==> src/rtl/johnson_pkg.sv <==
// Shared types and constants for the Johnson counter phase monitor.
// The legal code table is ordered by phase so the index is the decoded phase.
package johnson_pkg;

    localparam int PHASE_W    = 3;
    localparam int CODE_W     = 4;
    localparam int NUM_PHASES = 8;

    typedef enum logic [1:0] {
        ST_ACQUIRE = 2'd0,
        ST_LOCKED  = 2'd1,
        ST_FAULT   = 2'd2
    } state_t;

    localparam logic [CODE_W-1:0] CODE_P0 = 4'b0000;
    localparam logic [CODE_W-1:0] CODE_P1 = 4'b0001;
    localparam logic [CODE_W-1:0] CODE_P2 = 4'b0011;
    localparam logic [CODE_W-1:0] CODE_P3 = 4'b0111;
    localparam logic [CODE_W-1:0] CODE_P4 = 4'b1111;
    localparam logic [CODE_W-1:0] CODE_P5 = 4'b1110;
    localparam logic [CODE_W-1:0] CODE_P6 = 4'b1100;
    localparam logic [CODE_W-1:0] CODE_P7 = 4'b1000;

    localparam logic [CODE_W-1:0] LEGAL_CODES [NUM_PHASES] = '{
        CODE_P0, CODE_P1, CODE_P2, CODE_P3,
        CODE_P4, CODE_P5, CODE_P6, CODE_P7
    };

endpackage

==> src/rtl/johnson_phase_decode.sv <==
// Combinational map from a 4-bit Johnson code to {legal, phase}.
// Illegal codes report phase 0 with legal low.
module johnson_phase_decode
    import johnson_pkg::*;
(
    input  logic [CODE_W-1:0]  code,
    output logic               legal,
    output logic [PHASE_W-1:0] phase
);

    logic [NUM_PHASES-1:0] hit;

    genvar gi;
    generate
        for (gi = 0; gi < NUM_PHASES; gi++) begin : g_match
            assign hit[gi] = (code == LEGAL_CODES[gi]);
        end
    endgenerate

    always_comb begin
        legal = |hit;
        phase = '0;
        for (int i = 0; i < NUM_PHASES; i++) begin
            if (hit[i]) begin
                phase = PHASE_W'(i);
            end
        end
    end

endmodule

==> src/rtl/johnson_phase_monitor.sv <==
// Tracks an upstream 4-bit Johnson counter: decodes its phase, checks that it
// advances by one every cycle, and counts revolutions and sequence faults.
module johnson_phase_monitor
    import johnson_pkg::*;
#(
    parameter int CNT_W = 8
) (
    input  logic                  clk,
    input  logic                  sync_reset_n,
    input  logic                  cnt_reset,
    input  logic [CODE_W-1:0]     johnson_in,
    output logic [PHASE_W-1:0]    phase,
    output logic [NUM_PHASES-1:0] phase_onehot,
    output logic                  phase_valid,
    output logic                  locked,
    output logic                  fault,
    output logic [CNT_W-1:0]      rev_count,
    output logic [CNT_W-1:0]      err_count
);

    logic [CODE_W-1:0]  code_reg;
    logic               cap_valid_reg;
    logic               cnt_reset_reg;
    state_t             state_reg, state_next;
    logic [PHASE_W-1:0] expected_reg, expected_next;
    logic [PHASE_W-1:0] prev_phase_reg, prev_phase_next;
    logic [CNT_W-1:0]   rev_reg, rev_next;
    logic [CNT_W-1:0]   err_reg, err_next;

    logic               dec_legal;
    logic [PHASE_W-1:0] dec_phase;
    logic               code_legal;
    logic               rev_inc;
    logic               err_inc;

    johnson_phase_decode u_decode (
        .code  (code_reg),
        .legal (dec_legal),
        .phase (dec_phase)
    );

    // The reset value 0000 is itself legal, so cap_valid_reg keeps the
    // outputs quiet until a real sample has been taken.
    assign code_legal  = cap_valid_reg && dec_legal;
    assign phase_valid = code_legal;
    assign phase       = code_legal ? dec_phase : '0;

    genvar gi;
    generate
        for (gi = 0; gi < NUM_PHASES; gi++) begin : g_onehot
            assign phase_onehot[gi] = code_legal && (dec_phase == PHASE_W'(gi));
        end
    endgenerate

    assign locked    = (state_reg == ST_LOCKED);
    assign fault     = (state_reg == ST_FAULT);
    assign rev_count = rev_reg;
    assign err_count = err_reg;

    // cnt_reset is pipelined with the code so both reach the FSM together.
    always_comb begin
        state_next      = state_reg;
        expected_next   = expected_reg;
        prev_phase_next = code_legal ? dec_phase : prev_phase_reg;
        rev_inc         = 1'b0;
        err_inc         = 1'b0;

        if (cnt_reset_reg) begin
            state_next = ST_ACQUIRE;
        end else begin
            case (state_reg)
                ST_ACQUIRE: begin
                    if (code_legal) begin
                        state_next    = ST_LOCKED;
                        expected_next = dec_phase + PHASE_W'(1);
                    end
                end
                ST_LOCKED: begin
                    if (code_legal && (dec_phase == expected_reg)) begin
                        expected_next = expected_reg + PHASE_W'(1);
                        if ((dec_phase == '0) &&
                            (prev_phase_reg == PHASE_W'(NUM_PHASES - 1))) begin
                            rev_inc = 1'b1;
                        end
                    end else begin
                        state_next = ST_FAULT;
                        err_inc    = 1'b1;
                    end
                end
                ST_FAULT: begin
                    state_next = ST_ACQUIRE;
                end
                default: begin
                    state_next = ST_ACQUIRE;
                end
            endcase
        end

        rev_next = (rev_inc && (rev_reg != '1)) ? rev_reg + CNT_W'(1) : rev_reg;
        err_next = (err_inc && (err_reg != '1)) ? err_reg + CNT_W'(1) : err_reg;
    end

    always_ff @(posedge clk) begin
        if (!sync_reset_n) begin
            code_reg       <= '0;
            cap_valid_reg  <= 1'b0;
            cnt_reset_reg  <= 1'b0;
            state_reg      <= ST_ACQUIRE;
            expected_reg   <= '0;
            prev_phase_reg <= '0;
            rev_reg        <= '0;
            err_reg        <= '0;
        end else begin
            code_reg       <= johnson_in;
            cap_valid_reg  <= 1'b1;
            cnt_reset_reg  <= cnt_reset;
            state_reg      <= state_next;
            expected_reg   <= expected_next;
            prev_phase_reg <= prev_phase_next;
            rev_reg        <= rev_next;
            err_reg        <= err_next;
        end
    end

endmodule
==> config.mk <==
export PLATFORM = asap7
export DESIGN_NAME = johnson_phase_monitor
export DESIGN_NICKNAME = d
export VERILOG_FILES = /design/src/rtl/johnson_pkg.sv /design/src/rtl/johnson_phase_decode.sv /design/src/rtl/johnson_phase_monitor.sv
export SDC_FILE = /design/constraint.sdc
export NUM_CORES = 1
export LEC_CHECK = 0
export ABC_CLOCK_PERIOD_IN_PS = 390
export BUFFER_PORTS_ARGS = -buffer_cell BUFx2_ASAP7_75t_R
export CAP_MARGIN = 20
export CORE_ASPECT_RATIO = 1.5
export CORE_MARGIN = 1.2
export CORE_UTILIZATION = 50
export CORNER = TC
export DETAILED_ROUTE_END_ITERATION = 10
export PLACE_DENSITY = 0.75
export SLEW_MARGIN = 10
export SYNTH_ARGS = -nofsm -noshare
export SYNTH_HDL_FRONTEND = slang
export SYNTH_SLANG_ARGS = --single-unit
export TNS_END_PERCENT = 30
==> constraint.sdc <==
# times in ps, capacitances in fF
create_clock -name clk -period 390 [get_ports clk]
set_input_delay 39 -clock clk [delete_from_list [all_inputs] [get_ports clk]]
set_output_delay 39 -clock clk [all_outputs]
set_load 0.5 [all_outputs]
### Yosys cells after proc, flatten, opt, wreduce, memory -nomap -nowiden

Cells that the tools add are included.

* mux-type cells: 22
* eq/ne operators: 23
* bitwise gates (word level): 2
* reduce and logical (&&, ||, !) cells: 21
* add/sub/neg operators: 4

Operators by type and width (count)
* $mux W3: 7
* $add A8 B1 Y8 const B: 2
* $eq A4 B4 Y1 const B: 4
* $ne A8 B8 Y1 const B: 2
* $eq A3 B3 Y1 const B: 5
* $logic_and A1 B1 Y1: 13
* $mux W1: 9
* $mux W2: 4
* $reduce_or A8 Y1: 1
* $add A3 B1 Y3 const B: 2
* $eq A3 B2 Y1 const B: 2
* $pmux W3 S2: 1
* $eq A4 B1 Y1 const B: 1
* $eq A4 B2 Y1 const B: 1
* $eq A4 B3 Y1 const B: 1
* $logic_not A4 Y1: 1
* $ne A2 B2 Y1 const B: 2
* $pmux W2 S2: 1
* $reduce_and A4 Y1: 1
* $eq A3 B1 Y1 const B: 1
* $eq A3 B3 Y1: 1
* $logic_not A3 Y1: 1
* $eq A2 B1 Y1 const B: 1
* $eq A2 B2 Y1 const B: 1
* 6 further kinds: 7

* register bits after elaboration: 30

### Depth between registers and ports, before layout

Gate-level depths: netlist of the first run.

* depth after elaboration: 15
* gate-level depth with buffers: 10
* gate-level depth less buffers: 8

### By module

A second synthesis of the first run with hierarchy kept.

* cell total of the unflattened synthesis: 211
* area total of the unflattened synthesis: 25.121 sq um

Modules (own cells, without submodules)
* johnson_phase_monitor: instances 1, cells each 195, area each 23.605 sq um
* johnson_phase_decode: instances 1, cells each 16, area each 1.516 sq um

### Least setup slack after synthesis of the first run

No wires, ideal clock.

* kind: reg2reg
* from: register expected_reg[0]
* to: register err_reg[5], in the netlist err_count[5]
* data arrival time: 327.4 ps
* cell stages (with the launch flop): 10
* setup time: 20.2 ps
* period minus slack after synthesis: 347.6 ps
* path slack: 42.4 ps
* data required time: 369.8 ps
* cell sequence: DFFHQNx1 > BUFx2 > XNOR2x2 > OR4x1 > OA211x2 > AOI22x1 > AOI211x1 > BUFx3 > NAND2x1 > AND3x2

* cells in the longest elaborated chain, start to end: 6

Ends and longest elaborated chain
* from (decl): line johnson_phase_monitor.sv:25 `logic [PHASE_W-1:0] expected_reg, expected_next;`
* from (signal assigned): line johnson_phase_monitor.sv:118 `expected_reg <= expected_next;`
* $eq A3 B3 Y1: line johnson_phase_monitor.sv:79 `if (code_legal && (dec_phase == expected_reg)) begin`
* $logic_and A1 B1 Y1: line johnson_phase_monitor.sv:79
* $mux W1: line johnson_phase_monitor.sv:79
* $mux W1: line johnson_phase_monitor.sv:71 `case (state_reg)`
* $mux W1: line johnson_phase_monitor.sv:68 `if (cnt_reset_reg) begin`
* $logic_and A1 B1 Y1: line johnson_phase_monitor.sv:100 `err_next = (err_inc && (err_reg != '1)) ? err_reg + CNT_W'(1) : err_reg;`
* to (signal assigned): line johnson_phase_monitor.sv:121 `err_reg <= err_next;`
* to (decl): line johnson_phase_monitor.sv:28 `logic [CNT_W-1:0] err_reg, err_next;`

Every way passes these cells.
A chain may end at the register's enable or synchronous reset.

### Worst setup path after layout of the first run

* from: register code_reg[2]
* to: register rev_reg[1], in the netlist rev_count[1]

* cells in the longest elaborated chain, start to end: 15
* elaborated cells between the ends (all ways): 26

Ends and longest elaborated chain
* from (decl): line johnson_phase_monitor.sv:21 `logic [CODE_W-1:0] code_reg;`
* from (signal assigned): line johnson_phase_monitor.sv:114 `code_reg <= johnson_in;`
* $eq A4 B1 Y1: line johnson_phase_decode.sv:16 `assign hit[gi] = (code == LEGAL_CODES[gi]);`
* $mux W1: line johnson_phase_decode.sv:24 `if (hit[i]) begin`
* $mux W2 (2 in a row): line johnson_phase_decode.sv:24
* $mux W3 (4 in a row): line johnson_phase_decode.sv:24
* $logic_not A3 Y1: line johnson_phase_monitor.sv:81 `if ((dec_phase == '0) &&`
* $logic_and A1 B1 Y1: line johnson_phase_monitor.sv:81
* $mux W1: line johnson_phase_monitor.sv:81
* $mux W1 (*): line johnson_phase_monitor.sv:79
* $mux W1 (*): line johnson_phase_monitor.sv:71
* $mux W1 (*): line johnson_phase_monitor.sv:68
* $logic_and A1 B1 Y1 (*): line johnson_phase_monitor.sv:99 `rev_next = (rev_inc && (rev_reg != '1)) ? rev_reg + CNT_W'(1) : rev_reg;`
* to (signal assigned): line johnson_phase_monitor.sv:120 `rev_reg <= rev_next;`
* to (decl): line johnson_phase_monitor.sv:27 `logic [CNT_W-1:0] rev_reg, rev_next;`

Mark *: on every way between the ends. The rest lies on a longest branch, timed or not.

==> results of run 1 <==
[layout by cell type (no fill, tap or decap), drive strengths merged, types with 2 or more instances in the layout]
| master | count |
|---|---|
| AND4 | 11 |
| AOI211 | 4 |
| DFFHQN | 30 |
| AOI21 | 5 |
| INV | 35 |
| OR4 | 5 |
| OA21 | 10 |
| AO21 | 16 |
| OA211 | 5 |
| OR5 | 2 |
| NOR2 | 14 |
| OR3 | 8 |
| BUF | 54 |
| AND5 | 3 |
| AND3 | 16 |
| XNOR2 | 6 |
| NAND2 | 13 |
| AND2 | 17 |
[what timing repair did]
item                      CTS  global route
setup buffers               0             0
hold endpoints to repair    0             2
hold buffers                0             2
[per-stage QoR]
step | area, µm² | instances | hold WS, ps | utilization, %
after floorplan | 26.1 | 219 | 28.4 | -
after global placement | 30.2 | 315 | 60.4 | 60.0
after detailed placement | 30.2 | 315 | 61.2 | 60.0
after CTS | 31.0 | 323 | 1.87 | 61.4
after global routing | 31.1 | 325 | 0.125 | 61.7
final | 31.1 | 325 | 2.94 | 61.7
[kinds of logic (layout without fill, tap and decap cells)]
kind of cell           after synthesis  after routing  share of synthesized area, %
AND/OR/NAND/NOR                     92             92                          33.7
buffers and inverters               47             89                          10.2
AO/OA/AOI/OAI                       44             44                          19.0
flip-flops                          30             30                          33.5
XOR/XNOR                             6              6                          3.68
[final cells by class]
cell class                 instances  share of cell area, %
timing repair buffer              46                   11.2
tap                               64                   6.00
inverter                          35                   5.06
sequential                        30                   28.1
multi-input combinational        142                   47.4
clock buffer                       8                   2.30
[per-layer routing]
layer  vias to the layer above  wire [µm]  global-route usage, %
M7                           -          0                      0
M6                           0          0                      0
M5                           0         23                   2.69
M4                          25         38                   2.63
M3                          99        264                   15.3
M2                        1021        167                   11.8
M1                         821          -                      -
[power breakdown]
part | internal (µW) | total [µW] | switching, µW
Sequential | 94.6 | 99.0 | 4.35
Clock | 26.9 | 58.0 | 31.1
Combinational | 20.0 | 41.4 | 21.4
[path summary, 6_finish.rpt]
path                      from                end  slack [ps]
max reg2reg        code_reg[2]       rev_count[1]          32
min              johnson_in[1]        code_reg[1]           3
max                code_reg[2]       rev_count[1]          32
min reg2reg  prev_phase_reg[2]  prev_phase_reg[2]          61
==> flow_metrics.py, run 1 <==
metrics = {
    "status": {
        "status": "complete, no violations",
    },
    "logic_synthesis": {
        "yosys.area.top_type": "DFFHQNx1",
        "synth_flop_cell": "DFFHQNx1",
        "synthesis.nets": 226,
        "synth_area_leaders": "DFFHQNx1, INVx1, AND2x2",
        "synth_common_cells": "INVx1, DFFHQNx1, AND2x2, AND3x1",
        "synth_top_area_share_pct": 33.5,
        "syn_avg_cell_area_um2": 0.119,
        "synth_area_um2": 26.1,
        "yosys_warnings": 1,
        "seq_area_frac_synth_pct": 33.5,
        "synth-async-reset-ratio_pct": 0,
        "synth.distinct_cells": 33,
        "postSynthCellCount": 219,
        "synth_seq_cells": 30,
        "yosysMostFrequentCell": "INVx1",
    },
    "final_layout": {
        "multi_input_area_um2": 14.7,
        "area_growth_pct": 19.0,
        "drive_gt1_share_pct": 38.7,
        "nFillCells": 315,
        "ff_latch_area_um2": 8.75,
        "fin_nets": 267,
        "antenna_cells": 0,
    },
    "floorplan": {
        "dieArea_um2": 93.4,
        "initial_core_util_pct": 51.9,
        "ioPinCount": 37,
        "die_w_um": 8.30,
        "rows": 32,
        "fp.coreArea_um2": 50.4,
        "die_y_um": 11.3,
    },
    "worst_setup_path": {
        "cp_cell_sequence": "XNOR2x2, OR4x1, OA211x2, AOI22x1, AND4x1, AND3x1, OA21x2",
        "cp_num_buf_inv": 0,
        "criticalPathCategory": "reg2reg",
        "worstPathRequired_ps": 429,
        "cp-end-kind": "register",
        "path_depth": 7,
        "cp.arrival_ps": 396,
        "critPathTopFamily": "simple AND/OR/NAND/NOR gates",
        "r2r_cells": 7,
        "cp_slowest_cell": "DFFHQNx1",
        "cp_max_fo": 8,
        "cpPeakStageDelay_ps": 76,
        "startpoint_type": "register",
    },
    "power_and_ir_drop": {
        "ir_drop_mv": 2.56,
        "power.total_uw": 198,
        "powerDensity_nw_per_um2": 6380,
        "p_leak_uw": 0.0283,
    },
    "cts": {
        "cts-root-buf": "BUFx2",
        "cts_buffers": 5,
        "cts.sinks": 30,
        "h-tree-depth": 2,
        "clk_path_buf_depth": 2,
        "clk_pin_slew_worst_paths_ps": 29,
        "post_cts_resized": 0,
        "cts_tree": "done",
        "clk_latency_ps": 50,
    },
    "sta": {
        "finalSetupViolCount": 0,
        "fin_worst_skew_ps": 4.04,
        "rsz0062_at_grt": "false",
        "tns_ps": 0,
        "fmax_ghz": 2.79,
        "timing.final.crit_share_pct": 91.8,
        "drv_slew": 0,
        "fin_ws_ps": 32.1,
        "slew_headroom_pct": 68.0,
        "finalHoldViolations": 0,
        "worst_pin_slew_ps": 103,
        "period_needed_ps": 358,
    },
    "routing": {
        "via_per_inst": 6.05,
        "wl_um": 494,
        "drc": 0,
        "drt-pass1-iter-count": 3,
        "avgRoutedWirePerCell_um": 1.52,
        "drtIter0Drc": 55,
        "vias": 1966,
        "ant_nets": 0,
    },
    "placement": {
        "routabilityCongestion": 0.507,
        "post-dp-hpwl_um": 385,
        "portBuffers": 36,
        "dp_slack_ps": 32.0,
    },
    "global_route": {
        "grt_max_degree": 31,
        "track_usage_pct": 6.71,
        "grt_pass1_wl_um": 811,
        "grt_overflow": 0,
        "grt_pass1_vias": 1908,
    },
    "hold_path": {
        "holdCritPathClass": "in2reg",
        "worstHoldPathCells": 2,
    },
    "job": {
        "drv_cap": 0,
    },
}
(Power assumes the default switching activity.)
==> inputs of run 2 (changes only) <==
CTS_BUF_LIST = BUFx8_ASAP7_75t_R   (was not set)
==> flow_metrics.py, run 2 (same netlist as run 1, synthesis figures left out) <==
metrics = {
    "power_and_ir_drop": {
        "netSwitchingFraction_pct": 24.0,
        "p_clk_share_pct": 41.9,
        "power.net_switching_uw": 58.4,
        "p_int_uw": 185,
        "ir_drop_mv": 4.05,
        "pwr-share-seq_pct": 41.2,
        "p_leak_uw": 0.0293,
        "powerDensity_nw_per_um2": 7680,
        "power.total_uw": 243,
        "p_comb_share_pct": 16.9,
    },
    "cts": {
        "cts_setup_buffers": 0,
        "cts_buffers": 5,
        "cts_tree": "done",
        "cts.sinks": 30,
        "cts-root-buf": "BUFx8",
        "clk_latency_ps": 46,
        "postCtsHoldBufs": 0,
        "clk_pin_slew_worst_paths_ps": 14,
        "h-tree-depth": 2,
        "clk_path_buf_depth": 2,
        "post_cts_resized": 0,
    },
    "job": {
        "drv_cap": 0,
    },
    "worst_setup_path": {
        "cp_slowest_cell": "DFFHQNx1",
        "cpPeakStageDelay_ps": 72,
        "r2r_cells": 7,
        "worstPathRequired_ps": 427,
        "cp_num_buf_inv": 0,
        "cp.arrival_ps": 390,
        "cp_cell_sequence": "XNOR2x2, OR4x1, OA211x2, AOI22x1, AND4x1, XNOR2x2, AND2x2",
        "cp_common_cell": "XNOR2x2",
        "cp-end-kind": "register",
        "r2r_end": "rev_count[0]",
        "r2r_start": "code_reg[2]",
        "cp_max_fo": 8,
        "criticalPathCategory": "reg2reg",
        "critPathTopFamily": "simple AND/OR/NAND/NOR gates",
        "reg2reg_slack_ps": 36,
        "startpoint_type": "register",
    },
    "routing": {
        "m2_length_um": 175,
        "drt-pass1-iter-count": 4,
        "ant_nets": 0,
        "drc": 0,
        "vias": 1974,
        "via_per_inst": 6.11,
        "avgRoutedWirePerCell_um": 1.55,
        "dr_wl_m4_um": 37,
        "route.m3.wl_um": 262,
        "drtIter0Drc": 45,
        "wl_um": 500,
    },
    "final_layout": {
        "ff_latch_area_um2": 8.75,
        "area_growth_pct": 21.1,
        "utilization_pct": 62.8,
        "layout_common_cells": "BUFx2, INVx1, DFFHQNx1, AND2x2, AND3x1",
        "fin_nets": 265,
        "multi_input_area_um2": 14.7,
        "layout_commonest_cell": "BUFx2",
        "drive_gt1_share_pct": 38.2,
        "antenna_cells": 0,
        "nFillCells": 313,
    },
    "sta": {
        "finalHoldViolations": 0,
        "timing.final.crit_share_pct": 90.7,
        "tns_ps": 0,
        "fin_worst_skew_ps": 1.70,
        "finalSetupViolCount": 0,
        "drv_slew": 0,
        "slew_headroom_pct": 67.3,
        "rsz0062_at_grt": "false",
        "period_needed_ps": 354,
        "fmax_ghz": 2.83,
        "worst_pin_slew_ps": 105,
    },
    "hold_path": {
        "min_to": "cnt_reset_reg",
        "min_from": "cnt_reset",
        "worstHoldPathCells": 2,
        "holdCritPathClass": "in2reg",
    },
    "floorplan": {
        "dieArea_um2": 93.4,
        "die_w_um": 8.30,
        "initial_core_util_pct": 51.9,
        "die_y_um": 11.3,
        "fp.coreArea_um2": 50.4,
        "rows": 32,
        "ioPinCount": 37,
    },
    "placement": {
        "routabilityCongestion": 0.507,
        "portBuffers": 36,
        "post-dp-hpwl_um": 385,
    },
    "global_route": {
        "grt_max_degree": 31,
        "grt_pass1_vias": 1911,
        "grt_overflow": 0,
        "grt_pass1_wl_um": 820,
        "track_usage_pct": 6.86,
    },
    "status": {
        "status": "complete, no violations",
    },
}
## run 2: cell types whose count changed in the layout (fill, tap and decap cells not counted), sizes merged
| cell | before | now |
|---|---|---|
| BUF | 54 | 52 |
## run 2: stage by stage
step	instances	setup WS, ps	hold slack (ps)	area (µm²)
after floorplan	219	42.4	28.4	26.1
after global placement	315	35.6	60.4	30.2
after detailed placement	315	32.0	61.2	30.2
after CTS	323	37.5	11.4	31.6
after global routing	323	28.4	9.88	31.6
final	323	36.3	11.2	31.6
## run 2: final cells by class
class | count | area share, %
Clock buffer | 8 | 4.42
Inverter | 35 | 4.98
Multi-Input combinational cell | 142 | 46.5
Sequential cell | 30 | 27.6
Tap cell | 64 | 5.90
Timing Repair Buffer | 44 | 10.5
## run 2: power by group through the flow
stage | logic (µW) | registers, µW | clock network, µW
2_1_floorplan | 36.5 | 101 | 0
3_3_place_gp | 40.9 | 103 | 0
3_5_place_dp | 40.9 | 103 | 0
4_1_cts | 41.1 | 100 | 103
5_1_grt | 43.1 | 100 | 106
6_report | 41.0 | 100 | 102
## run 2: metal layers
| metal | GRT usage, % | part of all wire (%) | vias to the layer above |
|---|---|---|---|
| M7 | 0 | 0 | - |
| M6 | 0 | 0 | 0 |
| M5 | 2.83 | 4.8 | 0 |
| M4 | 3.03 | 7.4 | 25 |
| M3 | 15.2 | 52 | 102 |
| M2 | 12.2 | 35 | 1030 |
| M1 | - | - | 817 |
## run 2: how the worst max path moves through the flow
| stage | startpoint | slack (ps) | to | cells after the start |
|---|---|---|---|---|
| CTS | code_reg[2] | 37 | rev_count[0] | 7 |
| detailed placement | code_reg[2] | 32 | rev_count[0] | 7 |
| finish | code_reg[2] | 36 | rev_count[0] | 7 |
| floorplan | expected_reg[0] | 42 | err_count[5] | 9 |
| global placement | code_reg[2] | 36 | rev_count[0] | 7 |
| global route | code_reg[2] | 28 | rev_count[0] | 7 |
==> inputs of run 3 (changes only) <==
BUFFER_PORTS_ARGS = -buffer_cell BUFx3_ASAP7_75t_R   (was -buffer_cell BUFx2_ASAP7_75t_R)
==> flow_metrics.py, run 3 (same netlist as run 1, synthesis figures left out) <==
metrics = {
    "floorplan": {
        "fp.coreArea_um2": 50.4,
        "rows": 32,
        "initial_core_util_pct": 51.9,
        "die_w_um": 8.30,
        "dieArea_um2": 93.4,
        "ioPinCount": 37,
        "die_y_um": 11.3,
    },
    "worst_setup_path": {
        "cp_max_fo": 8,
        "startpoint_type": "register",
        "critPathTopFamily": "simple AND/OR/NAND/NOR gates",
        "criticalPathCategory": "reg2reg",
        "cp_cell_sequence": "XNOR2x2, OR4x1, OA211x2, AOI22x1, AND4x1, XNOR2x2, AND2x2",
        "cp_slowest_cell": "DFFHQNx1",
        "cpPeakStageDelay_ps": 65,
        "cp_common_cell": "XNOR2x2",
        "cp_num_buf_inv": 0,
        "cp-end-kind": "register",
        "cp.arrival_ps": 378,
        "worstPathRequired_ps": 425,
    },
    "final_layout": {
        "area_growth_pct": 22.2,
        "drive_gt1_share_pct": 37.8,
        "layout_common_cells": "BUFx3, INVx1, DFFHQNx1, AND2x2, AND3x1",
        "utilization_pct": 63.3,
        "fin_nets": 265,
        "antenna_cells": 0,
        "nFillCells": 289,
        "finalInstanceArea_um2": 31.9,
        "layout_commonest_cell": "BUFx3",
    },
    "cts": {
        "cts-root-buf": "BUFx8",
        "postCtsHoldBufs": 0,
        "clk_latency_ps": 47,
        "cts.sinks": 30,
        "cts_tree": "done",
        "clk_path_buf_depth": 2,
        "cts_buffers": 5,
        "post_cts_resized": 0,
        "cts_setup_buffers": 0,
        "h-tree-depth": 2,
        "clk_pin_slew_worst_paths_ps": 14,
    },
    "sta": {
        "fmax_ghz": 2.92,
        "fin_ws_ps": 47.6,
        "drv_slew": 0,
        "rsz0062_at_grt": "false",
        "finalHoldViolations": 0,
        "timing.final.crit_share_pct": 87.8,
        "tns_ps": 0,
        "slew_headroom_pct": 76.7,
        "worst_pin_slew_ps": 74.5,
        "finalSetupViolCount": 0,
        "fin_worst_skew_ps": 2.02,
        "period_needed_ps": 342,
    },
    "routing": {
        "drt-pass1-iter-count": 2,
        "wl_um": 502,
        "via_per_inst": 6.02,
        "avgRoutedWirePerCell_um": 1.55,
        "drc": 0,
        "ant_nets": 0,
        "drtIter0Drc": 52,
        "vias": 1946,
    },
    "global_route": {
        "grt_pass1_wl_um": 823,
        "grt_pass1_vias": 1901,
        "grt_overflow": 0,
        "track_usage_pct": 6.87,
        "grt_max_degree": 31,
    },
    "power_and_ir_drop": {
        "power.total_uw": 228,
        "powerDensity_nw_per_um2": 7150,
        "p_leak_uw": 0.0310,
        "ir_drop_mv": 3.74,
    },
    "placement": {
        "portBuffers": 36,
        "routabilityCongestion": 0.493,
        "post-dp-hpwl_um": 394,
        "placed_area_um2": 30.8,
        "dp_slack_ps": 43.5,
    },
    "job": {
        "drv_cap": 0,
    },
    "status": {
        "status": "complete, no violations",
    },
    "hold_path": {
        "holdCritPathClass": "in2reg",
    },
}
[run 3: changes by cell type in the layout (fill, tap and decap cells not counted)]
cell,before,now
BUFx3,8,44
INVx1,34,35
BUFx8,8,6
BUFx2,36,0
INVx2,0,1
[run 3: cell type report]
cell class	count	area, µm²	share of cell area [%]
Clock buffer	6	1.05	3.29
Clock inverter	2	0.102	0.320
Inverter	35	1.57	4.93
Multi-Input combinational cell	142	14.7	46.1
Sequential cell	30	8.75	27.4
Tap cell	64	1.87	5.85
Timing Repair Buffer	44	3.85	12.1
[run 3: path summary, 6_finish.rpt]
check	start	end	slack, ps	cells past startpoint
max	code_reg[2]	rev_count[0]	48	7
min	johnson_in[3]	code_reg[3]	10	2
max reg2reg	code_reg[2]	rev_count[0]	48	7
min reg2reg	prev_phase_reg[2]	prev_phase_reg[2]	62	1
[run 3: worst register-to-register path: cells and delay by family, from the launching register on]
| family | cells | stage delay [ps] |
|---|---|---|
| AOI/OAI and AO/OA | 2 | 66 |
| xor gates and xnor gates | 2 | 81 |
| DFF | 1 | 65 |
| and+or+nand+nor | 3 | 120 |
[run 3: per-stage QoR]
stage / hold slack [ps] / cells
after detailed placement: 60.5 / 315
final: 9.99 / 323
after global placement: 60.3 / 315
after global routing: 8.67 / 323
after CTS: 9.86 / 323
after floorplan: 28.4 / 219
[run 3: metal layers]
metal,GRT usage (%),vias up,wire (µm)
M7,0,-,0
M6,0,0,0
M5,2.64,0,22
M4,3.17,26,37
M3,15.2,83,269
M2,12.2,1020,173
M1,-,817,-
[run 3: where the power goes]
group	internal, µW	total, µW	switching [µW]
clock network	53.1	86.0	32.9
logic	20.8	42.6	21.7
registers	95.9	99.7	3.80
total	170	228	58.5
